==> src/rtl/sat_pkg.sv <==
// Shared SAT-solver types: implication entry layout, stack depth and the
// per-cycle operation decode used by imply_stack.
`ifndef MAX_VARS_BITS
`define MAX_VARS_BITS 8
`endif

package sat_pkg;

  localparam int unsigned IMPLY_STACK_DEPTH = 64;

  typedef struct packed {
    logic [`MAX_VARS_BITS-1:0] var_idx;
    logic                      val;
  } imply_entry_t;

  // One resolved stack action per cycle.
  typedef enum logic [2:0] {
    IMPLY_OP_HOLD,
    IMPLY_OP_FLUSH,
    IMPLY_OP_PUSH,
    IMPLY_OP_DROP,
    IMPLY_OP_POP,
    IMPLY_OP_REPLACE
  } imply_op_t;

  // Flush dominates; push+pop on a non-empty stack rewrites the top in
  // place; push+pop on an empty stack degenerates to a plain push.
  function automatic imply_op_t imply_decode(input logic flush,
                                             input logic push,
                                             input logic pop,
                                             input logic empty,
                                             input logic full);
    imply_op_t op;
    op = IMPLY_OP_HOLD;
    if (flush)
      op = IMPLY_OP_FLUSH;
    else if (push && pop && !empty)
      op = IMPLY_OP_REPLACE;
    else if (push)
      op = full ? IMPLY_OP_DROP : IMPLY_OP_PUSH;
    else if (pop && !empty)
      op = IMPLY_OP_POP;
    return op;
  endfunction

endpackage

==> src/rtl/imply_stack.sv <==
// LIFO of implied (var_idx, val) assignments between the conflict detector
// and the solver. Optional high-water-mark output: define IMPLY_STACK_HWM_EN.
module imply_stack
  import sat_pkg::*;
#(
  parameter int unsigned DEPTH = IMPLY_STACK_DEPTH,
  parameter int unsigned VAR_W = `MAX_VARS_BITS
) (
  input  logic                   clock,
  input  logic                   reset,
  input  logic                   push_en,
  input  logic [VAR_W-1:0]       push_var_idx,
  input  logic                   push_val,
  input  logic                   pop_en,
  input  logic                   flush,
  output logic                   top_valid,
  output logic [VAR_W-1:0]       top_var_idx,
  output logic                   top_val,
  output logic                   empty,
  output logic                   full,
  output logic [$clog2(DEPTH):0] count,
  output logic                   overflow
`ifdef IMPLY_STACK_HWM_EN
  ,
  output logic [$clog2(DEPTH):0] hwm
`endif
);

  localparam int unsigned PTR_W = $clog2(DEPTH);
  localparam int unsigned SP_W  = PTR_W + 1;

  imply_entry_t            mem [DEPTH];
  imply_entry_t            push_entry;
  imply_entry_t            top_entry;
  imply_op_t               op;
  logic [SP_W-1:0]         sp;
  logic [SP_W-1:0]         sp_nxt;
  logic                    ovf_nxt;
  logic                    wr_en;
  logic [PTR_W-1:0]        wr_addr;
  logic [PTR_W-1:0]        top_addr;

  assign empty    = (sp == '0);
  assign full     = (sp == SP_W'(DEPTH));
  assign count    = sp;
  // When full, sp's low bits wrap to 0 so top_addr lands on DEPTH-1.
  assign top_addr = sp[PTR_W-1:0] - PTR_W'(1);

  assign push_entry = '{var_idx: push_var_idx, val: push_val};

  // Resolve this cycle's action into next pointer/flag and a write strobe.
  always_comb begin
    op      = imply_decode(flush, push_en, pop_en, empty, full);
    sp_nxt  = sp;
    ovf_nxt = overflow;
    wr_en   = 1'b0;
    wr_addr = sp[PTR_W-1:0];
    case (op)
      IMPLY_OP_FLUSH: begin
        sp_nxt  = '0;
        ovf_nxt = 1'b0;
      end
      IMPLY_OP_PUSH: begin
        wr_en   = 1'b1;
        wr_addr = sp[PTR_W-1:0];
        sp_nxt  = sp + SP_W'(1);
      end
      IMPLY_OP_DROP: begin
        ovf_nxt = 1'b1;
      end
      IMPLY_OP_POP: begin
        sp_nxt  = sp - SP_W'(1);
      end
      IMPLY_OP_REPLACE: begin
        wr_en   = 1'b1;
        wr_addr = top_addr;
      end
      default: ;
    endcase
  end

  // Stack pointer, sticky overflow and (optionally) high-water mark.
  always_ff @(posedge clock or negedge reset) begin
    if (!reset) begin
      sp       <= '0;
      overflow <= 1'b0;
`ifdef IMPLY_STACK_HWM_EN
      hwm      <= '0;
`endif
    end else begin
      sp       <= sp_nxt;
      overflow <= ovf_nxt;
`ifdef IMPLY_STACK_HWM_EN
      if (sp_nxt > hwm)
        hwm <= sp_nxt;
`endif
    end
  end

  // Entry storage; contents are deliberately left unreset.
  always_ff @(posedge clock) begin
    if (wr_en && reset)
      mem[wr_addr] <= push_entry;
  end

  // Present the newest entry, zeroed while the stack is empty.
  always_comb begin
    top_entry   = empty ? '0 : mem[top_addr];
    top_valid   = !empty;
    top_var_idx = top_entry.var_idx;
    top_val     = top_entry.val;
  end

endmodule

==> config.mk <==
export PLATFORM = ihp-sg13g2
export DESIGN_NAME = imply_stack
export DESIGN_NICKNAME = d
export VERILOG_FILES = /design/src/rtl/sat_pkg.sv /design/src/rtl/imply_stack.sv
export SDC_FILE = /design/constraint.sdc
export NUM_CORES = 1
export LEC_CHECK = 0
export BUFFER_PORTS_ARGS = -buffer_cell sg13g2_buf_1
export CORE_MARGIN = 24
export CORE_UTILIZATION = 55
export DETAILED_ROUTE_END_ITERATION = 8
export PLACE_DENSITY = 0.77
export SLEW_MARGIN = 20
export SYNTH_ARGS = -nofsm -noshare
export SYNTH_HDL_FRONTEND = slang
export SYNTH_SLANG_ARGS = --single-unit
==> constraint.sdc <==
create_clock -name clock -period 1.55 [get_ports clock]
set_input_delay 0 -clock clock [delete_from_list [all_inputs] [get_ports clock]]
set_output_delay 0 -clock clock [all_outputs]
set_load 0.02 [all_outputs]
==> ihp-sg13g2_excerpts/config.mk <==
# From ihp-sg13g2/config.mk (excerpt)
# The design's config.mk overrides what is set with ?=.
export DONT_USE_CELLS += \
sg13g2_lgcp_1 \
sg13g2_sighold \
sg13g2_slgcp_1 \
sg13g2_dfrbp_2
export IO_PLACER_V ?= Metal2
export IO_PLACER_H ?= Metal3
export MIN_ROUTING_LAYER    ?= Metal2
export MAX_ROUTING_LAYER    ?= Metal5
==> ihp-sg13g2_excerpts/tech.lef <==
# From ihp-sg13g2/lef/sg13g2_tech.lef (excerpt)
LAYER Metal2
  TYPE ROUTING ;
  DIRECTION VERTICAL ;
  PITCH 0.48 ;
  WIDTH 0.20 ;
END Metal2
LAYER Metal3
  TYPE ROUTING ;
  DIRECTION HORIZONTAL ;
  PITCH 0.42 ;
  WIDTH 0.20 ;
END Metal3
LAYER Metal4
  TYPE ROUTING ;
  DIRECTION VERTICAL ;
  PITCH 0.48 ;
  WIDTH 0.20 ;
END Metal4
LAYER Metal5
  TYPE ROUTING ;
  DIRECTION HORIZONTAL ;
  PITCH 0.42 ;
  WIDTH 0.20 ;
END Metal5
# From ihp-sg13g2/lef/sg13g2_stdcell.lef (excerpt)
SITE CoreSite
  CLASS CORE ;
  SIZE 0.48 BY 3.78 ;
END CoreSite
==> ihp-sg13g2_excerpts/setRC.tcl <==
# From ihp-sg13g2/setRC.tcl (excerpt)
# Resistance in kohm and capacitance in pF, per um of wire. Final timing uses extracted values instead.
set_layer_rc -layer Metal2 -resistance 2.53519E-03 -capacitance 1.69121E-04
set_layer_rc -layer Metal3 -resistance 1.54329E-03 -capacitance 1.82832E-04
set_layer_rc -layer Metal4 -resistance 6.31424E-04 -capacitance 1.66454E-04
set_layer_rc -layer Metal5 -resistance 6.84051E-04 -capacitance 8.57431E-05
set_wire_rc -signal -resistance 2.07259E-03 -capacitance 1.73072E-04
set_wire_rc -clock -resistance 2.48603E-03 -capacitance 1.44812E-04
==> ihp-sg13g2_excerpts/cells.lib <==
/* Parts of the Liberty data used for synthesis and timing (excerpt, values as in the source).
   Cells: for some kinds of gate, the type with the most instances after synthesis of the first run.
   Some cells of the worst setup path after synthesis of the first run are included. Delay tables
   are given for some arcs of that path. Further tables are examples, with their first few index
   points only. Everything else is left out. */
/* ihp-sg13g2/lib/sg13g2_stdcell_typ_1p20V_25C.lib */
library (sg13g2_stdcell_typ_1p20V_25C) {
  delay_model : table_lookup;
  capacitive_load_unit (1,pf);
  leakage_power_unit : "1pW";
  time_unit : "1ns";
  voltage_unit : "1V";
  nom_temperature : 25;
  nom_voltage : 1.2;
  operating_conditions (sg13g2_stdcell_typ_1p20V_25C) {
    process : 1;
    temperature : 25;
    voltage : 1.2;
  }
  power_lut_template (POWER_7x7ds1) {
    variable_1 : input_transition_time;
    variable_2 : total_output_net_capacitance;
  }
  lu_table_template (TIMING_DELAY_7x7ds1) {
    variable_1 : input_net_transition;
    variable_2 : total_output_net_capacitance;
  }
  power_lut_template (passive_POWER_7x1ds1) {
    variable_1 : input_transition_time;
  }
  cell (sg13g2_buf_1) {
    area : 7.2576;
    cell_leakage_power : 110.317;
    pin (X) {
      direction : "output";
      function : "A";
      max_capacitance : 0.3;
    }
    pin (A) {
      direction : "input";
      capacitance : 0.00226339;
    }
  }
  cell (sg13g2_buf_4) {
    area : 14.5152;
    pin (X) {
      direction : "output";
      function : "A";
      max_capacitance : 1.2;
      timing () {
        related_pin : "A";
        timing_sense : positive_unate;
        timing_type : combinational;
        cell_fall (TIMING_DELAY_7x7ds1) {
          index_1 ("0.0186, 0.0966, 0.174, 0.3294, 0.6408, 1.263, 2.5074");
          index_2 ("0.001, 0.0936, 0.156, 0.2592, 0.432, 0.72, 1.2");
          values ( \
            "0.0624446, 0.126646, 0.162059, 0.219971, 0.3164, 0.47678, 0.744084", \
            "0.0998451, 0.165055, 0.200625, 0.258456, 0.354944, 0.515315, 0.782426", \
            "0.124525, 0.191821, 0.227359, 0.285247, 0.381483, 0.541902, 0.809068", \
            "0.159644, 0.231784, 0.267445, 0.325087, 0.421314, 0.581694, 0.848629", \
            "0.206049, 0.287523, 0.324136, 0.381138, 0.476863, 0.636349, 0.903047", \
            "0.260422, 0.356317, 0.393672, 0.451581, 0.546171, 0.704788, 0.970741", \
            "0.316414, 0.433542, 0.476436, 0.536923, 0.632485, 0.792146, 1.05667" \
          );
        }
      }
    }
    pin (A) {
      direction : "input";
      capacitance : 0.00370215;
    }
  }
  cell (sg13g2_dfrbpq_1) {
    area : 48.9888;
    cell_leakage_power : 510.516;
    pin (Q) {
      direction : "output";
      function : "IQ";
      max_capacitance : 0.3;
    }
    pin (CLK) {
      direction : "input";
      capacitance : 0.00276968;
      internal_power () {
        rise_power (passive_POWER_7x1ds1) {
          index_1 ("0.0186, 0.0966, 0.174");
          values ( \
            "0.0110468, 0.0106605, 0.0106869" \
          );
        }
      }
    }
    pin (D) {
      direction : "input";
      capacitance : 0.00141962;
    }
    pin (RESET_B) {
      direction : "input";
      capacitance : 0.00508666;
    }
    ff (IQ,IQN) {
      clear : "RESET_B'";
      clocked_on : "CLK";
      next_state : "D";
    }
  }
  cell (sg13g2_mux2_1) {
    area : 18.144;
    cell_leakage_power : 246.339;
    pin (X) {
      direction : "output";
      function : "(!S*A0)+(S*A1)";
      max_capacitance : 0.3;
      internal_power () {
        related_pin : "S";
        rise_power (POWER_7x7ds1) {
          index_1 ("0.0186, 0.0966, 0.174");
          index_2 ("0.001, 0.0234, 0.039");
          values ( \
            "0.00907677, 0.00945737, 0.00948487", \
            "0.00898543, 0.00934673, 0.00940513", \
            "0.00895423, 0.00924473, 0.00930633" \
          );
        }
      }
    }
    pin (A0) {
      direction : "input";
      capacitance : 0.00278055;
    }
    pin (A1) {
      direction : "input";
      capacitance : 0.00288461;
    }
    pin (S) {
      direction : "input";
      capacitance : 0.00505031;
    }
  }
  cell (sg13g2_nand2_1) {
    area : 7.2576;
    cell_leakage_power : 81.2456;
    pin (Y) {
      direction : "output";
      function : "!(A*B)";
      max_capacitance : 0.3;
    }
    pin (A) {
      direction : "input";
      capacitance : 0.00288593;
    }
    pin (B) {
      direction : "input";
      capacitance : 0.00297812;
    }
  }
  cell (sg13g2_nor2b_2) {
    area : 12.7008;
    pin (Y) {
      direction : "output";
      function : "!(A+!B_N)";
      max_capacitance : 0.6;
      timing () {
        related_pin : "B_N";
        timing_sense : positive_unate;
        timing_type : combinational;
        cell_rise (TIMING_DELAY_7x7ds1) {
          index_1 ("0.0186, 0.0966, 0.174, 0.3294, 0.6408, 1.263, 2.5074");
          index_2 ("0.001, 0.0468, 0.078, 0.1296, 0.216, 0.36, 0.6");
          values ( \
            "0.0785573, 0.213982, 0.30378, 0.452294, 0.700361, 1.11411, 1.80351", \
            "0.116584, 0.252127, 0.34221, 0.490906, 0.739416, 1.15316, 1.84362", \
            "0.14183, 0.278166, 0.368214, 0.51686, 0.765546, 1.17908, 1.86885", \
            "0.178896, 0.316831, 0.406917, 0.555457, 0.803968, 1.21797, 1.90772", \
            "0.230183, 0.372619, 0.462722, 0.611102, 0.859727, 1.27363, 1.96328", \
            "0.299348, 0.451771, 0.541562, 0.690273, 0.938432, 1.35275, 2.04218", \
            "0.39223, 0.563752, 0.653312, 0.801278, 1.05065, 1.46385, 2.15312" \
          );
        }
      }
    }
    pin (A) {
      direction : "input";
      capacitance : 0.00567165;
    }
    pin (B_N) {
      direction : "input";
      capacitance : 0.00268047;
    }
  }
  cell (sg13g2_o21ai_1) {
    area : 9.072;
    cell_leakage_power : 126.64;
    pin (Y) {
      direction : "output";
      function : "!((A1+A2)*B1)";
      max_capacitance : 0.3;
    }
    pin (A1) {
      direction : "input";
      capacitance : 0.00337155;
    }
    pin (A2) {
      direction : "input";
      capacitance : 0.0033406;
    }
    pin (B1) {
      direction : "input";
      capacitance : 0.00320963;
    }
  }
}
* Word-level counts from Yosys, hierarchy flattened
Memories as Yosys holds them, arrays and structs flattened. Cells that the tools add are included.
Operators by class: add/sub/neg operators 3, eq/ne operators 6, multiplexer cells 12, reductions and logical operators 9
Operators with widths (number):
- one-hot mux 7 bit (3 select lines) | 1
- 2-to-1 mux 3 bit | 4
- 2-to-1 mux 9 bit | 1
- adder 7 x 1 -> 7 bit, second input constant | 1
- == test 7 bit, second input constant | 1
- logical NOT 7 bit | 1
- subtractor 7 x 1 -> 7 bit, second input constant | 1
- == test 3 x 2 -> 1 bit, second input constant | 2
- == test 3 bit, second input constant | 2
- 2-to-1 mux 6 bit | 1
- subtractor 6 x 1 -> 6 bit, second input constant | 1
- logical AND 1 bit | 4
- 2-to-1 mux 1 bit | 4
- == test 3 x 1 -> 1 bit, second input constant | 1
- nonzero test 3 bit | 1
- one-hot mux 1 bit (2 select lines) | 1
- nonzero test 2 bit | 1
- OR reduction 2 bit | 1
- logical NOT 1 bit | 1
Storage, ports and cells: bits in registers 8, RAM bits 576, input port bits 14, output and inout bits 20, logic and storage cells 33, memories kept 1
Memory list:
- mem | words 64, bits a word 9, read ports 1, clocked after Yosys merged registers in 0, wr ports 1, line imply_stack.sv:32 | imply_entry_t mem [DEPTH];

* Longest topological paths before layout
Gate-level depths: netlist of the first run.
word-level depth 13, gate-level depth with buffers 12, depth with buffers taken out 7

* Worst setup path after synthesis of the first run
OpenSTA, ideal clock, no wires.
kind register to register, start register sp[0] (netlist: count[0]), end memory mem[62][0] (netlist name), library setup time 122 ps, arrival 1586 ps, slack -158 ps, cell stages (with the launch flop) 11, period minus slack after synthesis 1708 ps, cells stage by stage dfrbpq_1 -> buf_16 -> or4_1 -> buf_4 -> nor3_2 -> mux2_1 -> buf_8 -> nor3_2 -> nor2b_2 -> buf_8 -> mux2_1
On the way: cells in the longest elaborated chain, start to end 13
Ends and longest elaborated chain:
- from (decl) | line imply_stack.sv:36 | logic [SP_W-1:0] sp;
- from (signal assigned) | line imply_stack.sv:91 | sp <= sp_nxt;
- logical NOT 7 bit | line imply_stack.sv:43 | assign empty = (sp == '0);
- logical NOT 1 bit | line sat_pkg.sv:37, sat_pkg.sv:41
- logical AND 1 bit | line sat_pkg.sv:41 | else if (pop && !empty)
- 2-to-1 mux 3 bit | line sat_pkg.sv:41
- 2-to-1 mux 3 bit | line sat_pkg.sv:39 | else if (push)
- 2-to-1 mux 3 bit | line sat_pkg.sv:37 | else if (push && pop && !empty)
- 2-to-1 mux 3 bit | line sat_pkg.sv:35 | if (flush)
- == test 3 bit / == test 3 x 2 -> 1 bit (equally long branches) | line imply_stack.sv:58 | case (op)
- OR reduction 2 bit (no line)
- 2-to-1 mux 1 bit | line imply_stack.sv:58
- logical AND 1 bit | line imply_stack.sv:102 | if (wr_en && reset)
- 2-to-1 mux 1 bit | line imply_stack.sv:102
- 2-to-1 mux 1 bit (implied by the code) | line imply_stack.sv:103 | mem[wr_addr] <= push_entry;
- to (decl) | line imply_stack.sv:32
Several ways; a longest one is shown, not always the timed one.

* Final worst setup path of the first run
start register sp[1] (netlist: count[1]), end output top_var_idx[4]
On the way: cells in the longest elaborated chain, start to end 3
Ends and longest elaborated chain:
- subtractor 6 x 1 -> 6 bit | line imply_stack.sv:47 | assign top_addr = sp[PTR_W-1:0] - PTR_W'(1);
- memory read (64 x 9 bit)
- 2-to-1 mux 9 bit * | line imply_stack.sv:108 | top_entry = empty ? '0 : mem[top_addr];
- to (decl) | line imply_stack.sv:17 | output logic [VAR_W-1:0] top_var_idx,
Every way passes the cells marked *; elsewhere a longest branch is shown, timed or not.

* The excerpt's cells in the synthesized netlist of the first run
Cells by type:
- mux2_1 | number 637, area 11557.7 um^2
- dfrbpq_1 | number 584, area 28609.5 um^2
- buf_1 | number 90, area 653.2 um^2
- buf_4 | number 82, area 1190.2 um^2
- nand2_1 | number 74, area 537.1 um^2
- o21ai_1 | number 67, area 607.8 um^2
- nor2b_2 | number 2, area 25.4 um^2
- types not in the excerpt (31) | number 582, area 8989.4 um^2
- all cells | number 2118, area 52170.4 um^2

* Slew, load and delay along the worst setup path after synthesis of the first run
OpenSTA, ideal clock, no wires.
Start of the path: kind register to register, launch clock arrival 0.0000 ns
Arcs:
- dfrbpq_1 | arc CLK->Q, edges rise->fall, input transition 0.0000 ns, load 0.0368 pF, arc delay 0.2297 ns, output arrival 0.2297 ns
- buf_16 | arc A->X, edges fall->fall, input transition 0.1184 ns, load 0.0367 pF, arc delay 0.1136 ns, output arrival 0.3434 ns
- or4_1 | arc A->X, edges fall->fall, input transition 0.0264 ns, load 0.0036 pF, arc delay 0.1988 ns, output arrival 0.5422 ns
- buf_4 | arc A->X, edges fall->fall, input transition 0.0438 ns, load 0.0228 pF, arc delay 0.0897 ns, output arrival 0.6319 ns
- nor3_2 | arc B->Y, edges fall->rise, input transition 0.0330 ns, load 0.0102 pF, arc delay 0.1105 ns, output arrival 0.7424 ns
- mux2_1 | arc S->X, edges rise->fall, input transition 0.1005 ns, load 0.0110 pF, arc delay 0.2024 ns, output arrival 0.9448 ns
- buf_8 | arc A->X, edges fall->fall, input transition 0.0582 ns, load 0.0313 pF, arc delay 0.0927 ns, output arrival 1.0375 ns
- nor3_2 | arc A->Y, edges fall->rise, input transition 0.0285 ns, load 0.0172 pF, arc delay 0.1453 ns, output arrival 1.1829 ns
- nor2b_2 | arc B_N->Y, edges rise->rise, input transition 0.1481 ns, load 0.0087 pF, arc delay 0.1563 ns, output arrival 1.3392 ns
- buf_8 | arc A->X, edges rise->rise, input transition 0.0693 ns, load 0.0459 pF, arc delay 0.0982 ns, output arrival 1.4373 ns
- mux2_1 | arc S->X, edges rise->fall, input transition 0.0381 ns, load 0.0014 pF, arc delay 0.1482 ns, output arrival 1.5855 ns
End of the path: arrival 1.5855 ns, required time 1.4277 ns, slack -0.1578 ns

==> impl_metrics.tcl, run 1 <==
set metrics [dict create \
    htreeDepth 4 \
    fillers 3589 \
    grt_start_max_net_pins 17 \
    period_minus_slack_ns 2.12 \
    synthesis.instances 2118 \
    fmaxAchievable_mhz 471 \
    wirelength_um 117000 \
    yosysUniqueCellTypes 38 \
    power.leakage_nw 2230 \
    cp-start-kind "flip-flop" \
    worst_clock_skew_ns 0.0213 \
    ys_ff_latch 584 \
    worstPathCellList "buf_2, nor4_2, buf_1, xnor2_1, buf_1, buf_8, a221oi_1, a22oi_1, a22oi_1, a221oi_1, buf_2, buf_8" \
    clkTransAtPathRegs_ns 0.03 \
    p_switching_w 0.00968 \
    clock_path_buffers 3 \
    synthFlopType "dfrbpq_1" \
    track_usage 0.117 \
    crit_family "buffers and inverters" \
    drv_fanout 1 \
    ys.warnings.count 1 \
    cpPeakStageDelay_ns 0.21 \
    finalCritPeriodShare 1.37 \
    cp_slowest_cell "nor4_2" \
    mostFrequentLayoutCells "631 x mux2_1, 579 x dfrbpq_1, 576 x tiehi, 325 x buf_1, 161 x buf_8" \
    diodes 0 \
    final_antenna_net_count 0 \
    p_seq_frac 0.465 \
    drt_first_pass_iters 5 \
    nWellTaps 0 \
    grt_overflow 0 \
    place.gp.congestion 0.548 \
    num_vias 20400 \
    die_y_um 356 \
    p_int_w 0.0362 \
    status "finished with violations" \
    clock_sinks 584 \
    insertion_delay_ns 0.35 \
    endpoint_kind "output port" \
    tns_ns -116.23 \
    antenna_found_initial 0 \
    core_um2 93000 \
    die-area_um2 127000 \
    place_inst 2996 \
    syn_to_final_growth_pct 28.0 \
    cts_tree "built" \
    final_area_um2 66800 \
    root_buffer "buf_16" \
    critical_path_arrival_ns 2.12 \
    place_area_um2 59500 \
    avgViaCountPerCell 6.39 \
    finalHoldViolations 0 \
    regArea_um2 28600 \
    fin_total_pwr_w 0.0459 \
    cp_num_buf_inv 6 \
    power_frac_clock 0.297 \
    max_slew_margin 0.801 \
    worst-r2r-setup-slack_ns -0.29 \
    finalNetCount 3205 \
    maxCapViolations 0 \
    rows 80 \
    swShare 0.211 \
    p_per_area_nw_per_um2 687 \
    stdcell_count 3196 \
    io_buffers 33 \
    first_global_vias 21100 \
    hp-class "in -> reg" \
    dieWidth_um 356 \
    slew_viol_final 0 \
    yosysSeqAreaShare 0.548 \
    finalWorstSetupSlack_ns -0.575 \
    critPathMaxFanout 4 \
    tightestPinTransition_ns 0.499 \
    grt_pass1_wl_um 169000 \
    required_ns 1.55 \
    multi_input_area_um2 21000 \
    start_util 0.561 \
    p_comb_frac 0.237 \
    dp_hpwl_um 85500 \
    drive_gt1_frac 0.172 \
    rsz0062_at_grt "yes" \
    routedWlPerCell_um 36.7 \
    crit_type "reg -> out" \
    remaining_drc_errors 0 \
    drtIter0Drc 1427 \
    setup_viol 585 \
    io-pin-count 34 \
    cts_buffers 90 \
    max-vdd-ir-drop_uv 44800 \
    final_common_cell "mux2_1" \
    netlist_area_um2 52200 \
    syn_avg_cell_area_um2 24.6 \
    postLayoutCoreUtil 0.718 \
    violations "fanout limit, setup timing" \
]
worst reg2reg max path, stage delays in order, from the launching register on:
cell and delay [ns]:
dfrbpq_2 0.20, buf_8 0.09, buf_16 0.08, o21ai_1 0.17
buf_2 0.14, buf_1 0.08, buf_1 0.07, nand3b_1 0.07
a221oi_1 0.15, and2_2 0.18, buf_8 0.10, nand2_2 0.10
buf_8 0.12, mux2_1 0.14
Yosys cell counts, types with 5 or more instances:
cell type | instances | share of area
mux2_1 | 637 | 0.22
dfrbpq_1 | 584 | 0.55
mux4_1 | 106 | 0.077
buf_1 | 90 | 0.013
buf_4 | 82 | 0.023
nand2_1 | 74 | 0.010
o21ai_1 | 67 | 0.012
buf_2 | 57 | 0.0099
a21oi_1 | 47 | 0.0082
nor2_1 | 47 | 0.0065
nand2b_1 | 40 | 0.0070
a221oi_1 | 33 | 0.0092
and2_1 | 33 | 0.0057
nand3_1 | 26 | 0.0045
inv_1 | 25 | 0.0026
a22oi_1 | 24 | 0.0050
or2_1 | 24 | 0.0042
buf_8 | 16 | 0.0072
a21o_1 | 15 | 0.0037
nor2b_1 | 14 | 0.0024
xnor2_1 | 12 | 0.0033
nor3_1 | 10 | 0.0017
nand3b_1 | 9 | 0.0022
nand4_1 | 7 | 0.0015
or3_1 | 6 | 0.0015
nor3_2 | 5 | 0.0016
nor4_1 | 5 | 0.0010
or4_1 | 5 | 0.0014
layer usage:
layer / vias up / wire length (um) / track usage
Metal1: 9811 / - / -
Metal2: 9670 / 57400 / 0.281
Metal3: 910 / 51800 / 0.190
Metal4: 36 / 7390 / 0.00584
Metal5: - / 530 / 0
power groups by stage:
stage / sequential [W] / clock [W] / combinational, W
after floorplan: 0.0214 / 0 / 0.00606
after global placement: 0.0215 / 0 / 0.00909
after detailed placement: 0.0215 / 0 / 0.00918
after CTS: 0.0213 / 0.0137 / 0.00979
after global routing: 0.0214 / 0.0142 / 0.0113
final: 0.0213 / 0.0136 / 0.0109
area by class of cell:
cell class                      count  area share
Clock buffer                       97      0.0659
Inverter                           26     0.00226
Multi-Input combinational cell   1261       0.315
Sequential cell                   584       0.429
Tie cell                          576      0.0626
Timing Repair Buffer              652       0.126
logic make-up after synthesis:
kind of cell / Yosys count / share of synthesized area
other: 1 / 0.000139
AO/OA/AOI/OAI: 188 / 0.0382
AND/OR/NAND/NOR: 318 / 0.0549
buffers and inverters: 272 / 0.0561
multiplexers: 743 / 0.299
XOR/XNOR: 12 / 0.00334
flip-flops: 584 / 0.548
metrics by stage:
stage	setup WS (ns)	hold slack, ns
final	-0.575	0.0456
after floorplan	-0.0708	0.0970
after global routing	-0.746	0.0132
after CTS	-0.519	0.0231
after detailed placement	-0.344	0.294
after global placement	-0.268	0.281
worst paths after layout:
| check | start | cells past startpoint | endpoint |
|---|---|---|---|
| worst max-delay path | count[1] | 12 | top_var_idx[4] |
| worst min-delay path | push_val | 2 | mem[23][0] |
| worst max register to register | count[1] | 13 | mem[8][7] |
| worst min register to register | mem[40][8] | 1 | mem[40][8] |
| max in group asynchronous | reset | 2 | count[3] |
| min in group asynchronous | reset | 2 | count[1] |
repair_timing:
item	in CTS	in global routing
endpoints found under the setup margin	590	594
hold buffers	3	0
setup buffers	61	58
hold endpoints to repair	6	0
resized for setup	183	148
pin swaps	58	70
state kept, by name (all words and copies together) (netlist names):
signal	flops
mem	576
overflow	1
count	7
Note: power is estimated with default switching activity, not from simulation.
==> run 2: changes to the inputs <==
--- a/config.mk
+++ b/config.mk
@@ -9,7 +9,7 @@
 export CORE_MARGIN = 24
 export CORE_UTILIZATION = 55
 export DETAILED_ROUTE_END_ITERATION = 8
-export PLACE_DENSITY = 0.77
+export PLACE_DENSITY = 0.74
 export SLEW_MARGIN = 20
 export SYNTH_ARGS = -nofsm -noshare
 export SYNTH_HDL_FRONTEND = slang
==> constraint.sdc (replaced) <==
create_clock -name clock -period 2.5 [get_ports clock]
set_input_delay 0 -clock clock [delete_from_list [all_inputs] [get_ports clock]]
set_output_delay 0 -clock clock [all_outputs]
set_load 0.02 [all_outputs]
==> impl_metrics.tcl, run 2 (synthesis gave the netlist of run 1 again) <==
set metrics [dict create \
    swShare 0.209 \
    required_ns 2.50 \
    largest_reg_flops 576 \
    slew_viol_final 0 \
    finalWorstSetupSlack_ns 0.0744 \
    die_y_um 356 \
    finalNetCount 2899 \
    dp_hpwl_um 81500 \
    crit_top_cell "buf_1" \
    setup_viol 0 \
    status "finished with violations" \
    remaining_drc_errors 0 \
    p_seq_frac 0.493 \
    critical_path_arrival_ns 2.43 \
    p_per_area_nw_per_um2 442 \
    reg2reg_from "count[2]" \
    tightestPinTransition_ns 0.392 \
    drv_fanout 1 \
    maxCapViolations 0 \
    fillers 4115 \
    crit_type "reg -> out" \
    power_frac_clock 0.316 \
    grt_start_max_net_pins 17 \
    drt_first_pass_iters 4 \
    diodes 0 \
    die-area_um2 127000 \
    cp-start-kind "flip-flop" \
    cpPeakStageDelay_ns 0.30 \
    mostFrequentLayoutCells "637 x mux2_1, 583 x dfrbpq_1, 576 x tiehi, 272 x buf_1, 106 x mux4_1" \
    cp_slowest_cell "o21ai_1" \
    place_worst_setup_slack_ns 0.282 \
    hp-class "in -> reg" \
    period_minus_slack_ns 2.43 \
    drive_gt1_frac 0.0671 \
    p_int_w 0.0212 \
    p_switching_w 0.00561 \
    endpoint_kind "output port" \
    dieWidth_um 356 \
    worst_clock_skew_ns 0.0117 \
    antenna_found_initial 0 \
    grt_overflow 0 \
    clock_path_buffers 3 \
    max_slew_margin 0.844 \
    wirelength_um 107000 \
    p_comb_frac 0.192 \
    fmaxAchievable_mhz 412 \
    grt_pass1_wl_um 157000 \
    worstSetupStartpoint "count[2]" \
    critPathMaxFanout 7 \
    finalHoldViolations 0 \
    drtIter0Drc 1142 \
    place.gp.congestion 0.576 \
    routedWlPerCell_um 37.1 \
    cts_tree "built" \
    cts_buffers 90 \
    power.leakage_nw 2440 \
    first_global_vias 19700 \
    postLayoutCoreUtil 0.653 \
    core_um2 93000 \
    clock_sinks 584 \
    nWellTaps 0 \
    num_vias 18500 \
    fin_total_pwr_w 0.0268 \
    largest_register "mem" \
    violations "fanout limit" \
    io-pin-count 34 \
    htreeDepth 4 \
    start_util 0.561 \
    clkTransAtPathRegs_ns 0.02 \
    final_common_cell "mux2_1" \
    syn_to_final_growth_pct 16.5 \
    avgViaCountPerCell 6.40 \
    final_antenna_net_count 0 \
    rows 80 \
    insertion_delay_ns 0.34 \
    track_usage 0.109 \
    max-vdd-ir-drop_uv 6640 \
    root_buffer "buf_16" \
    worstPathCellList "or4_1, buf_1, o21ai_1, nand2_2, buf_1, nor3_1, or4_1, o21ai_1, buf_1" \
    io_buffers 33 \
    hold_start "push_var_idx[3]" \
    finalCritPeriodShare 0.970 \
]
run 2: timing repair:
item / CTS / global route
hold buffers: 6 / 0
setup buffers: 0 / 10
endpoints found under the hold margin: 16 / 0
setup endpoints to repair: 8 / 9
resized for setup: 12 / 29
pin swaps: 2 / 9
run 2: critical path, delay by kind of cell, from the launching register on:
kind	cells	cell delay, ns
compound gates	2	0.39
flops	1	0.25
buf+inv	3	0.47
simple gates	4	0.98
run 2: power by group through the flow:
stage	clock network, W	registers, W	logic [W]
6_report	0.00847	0.0132	0.00514
5_1_grt	0.00882	0.0132	0.00536
4_1_cts	0.00849	0.0132	0.00494
3_5_place_dp	0	0.0133	0.00491
3_3_place_gp	0	0.0133	0.00487
2_1_floorplan	0	0.0133	0.00374
run 2: stage by stage:
stage / hold slack [ns] / TNS [ns] / instance area [um^2] / instances
detailed placement: 0.290 / 0 / 56100 / 2777
floorplan: 0.0970 / 0 / 56300 / 2693
global placement: 0.276 / 0 / 56100 / 2777
CTS: 0.00456 / 0 / 60600 / 2880
global route: 0.0118 / -0.00616 / 60800 / 2890
finish: 0.0270 / 0 / 60800 / 2890
run 2: path summary, 6_finish.rpt:
| check | to | slack [ns] | depth (start not counted) |
|---|---|---|---|
| setup / recovery | top_var_idx[5] | 0.07 | 9 |
| hold / removal | mem[19][4] | 0.03 | 2 |
| setup reg to reg | mem[58][6] | 0.18 | 10 |
| hold reg to reg | mem[58][1] | 0.31 | 1 |
| max in group asynchronous | count[0] | 2.32 | 2 |
| min in group asynchronous | count[6] | 0.15 | 2 |
run 2: cell type report:
type	instances	area, um^2	area share
inverter	26	147	0.00242
timing repair buffer	346	2780	0.0457
sequential	584	28600	0.471
tie	576	4180	0.0688
clock buffer	97	4400	0.0724
multi-input combinational	1261	20700	0.340
run 2: per-layer routing:
layer	routed length, um	part of all wire	track usage	vias up
Metal5	903	0.0084	0.00228	-
Metal4	5130	0.048	0.00604	57
Metal3	48400	0.45	0.180	624
Metal2	52700	0.49	0.257	8672
Metal1	-	-	-	9142
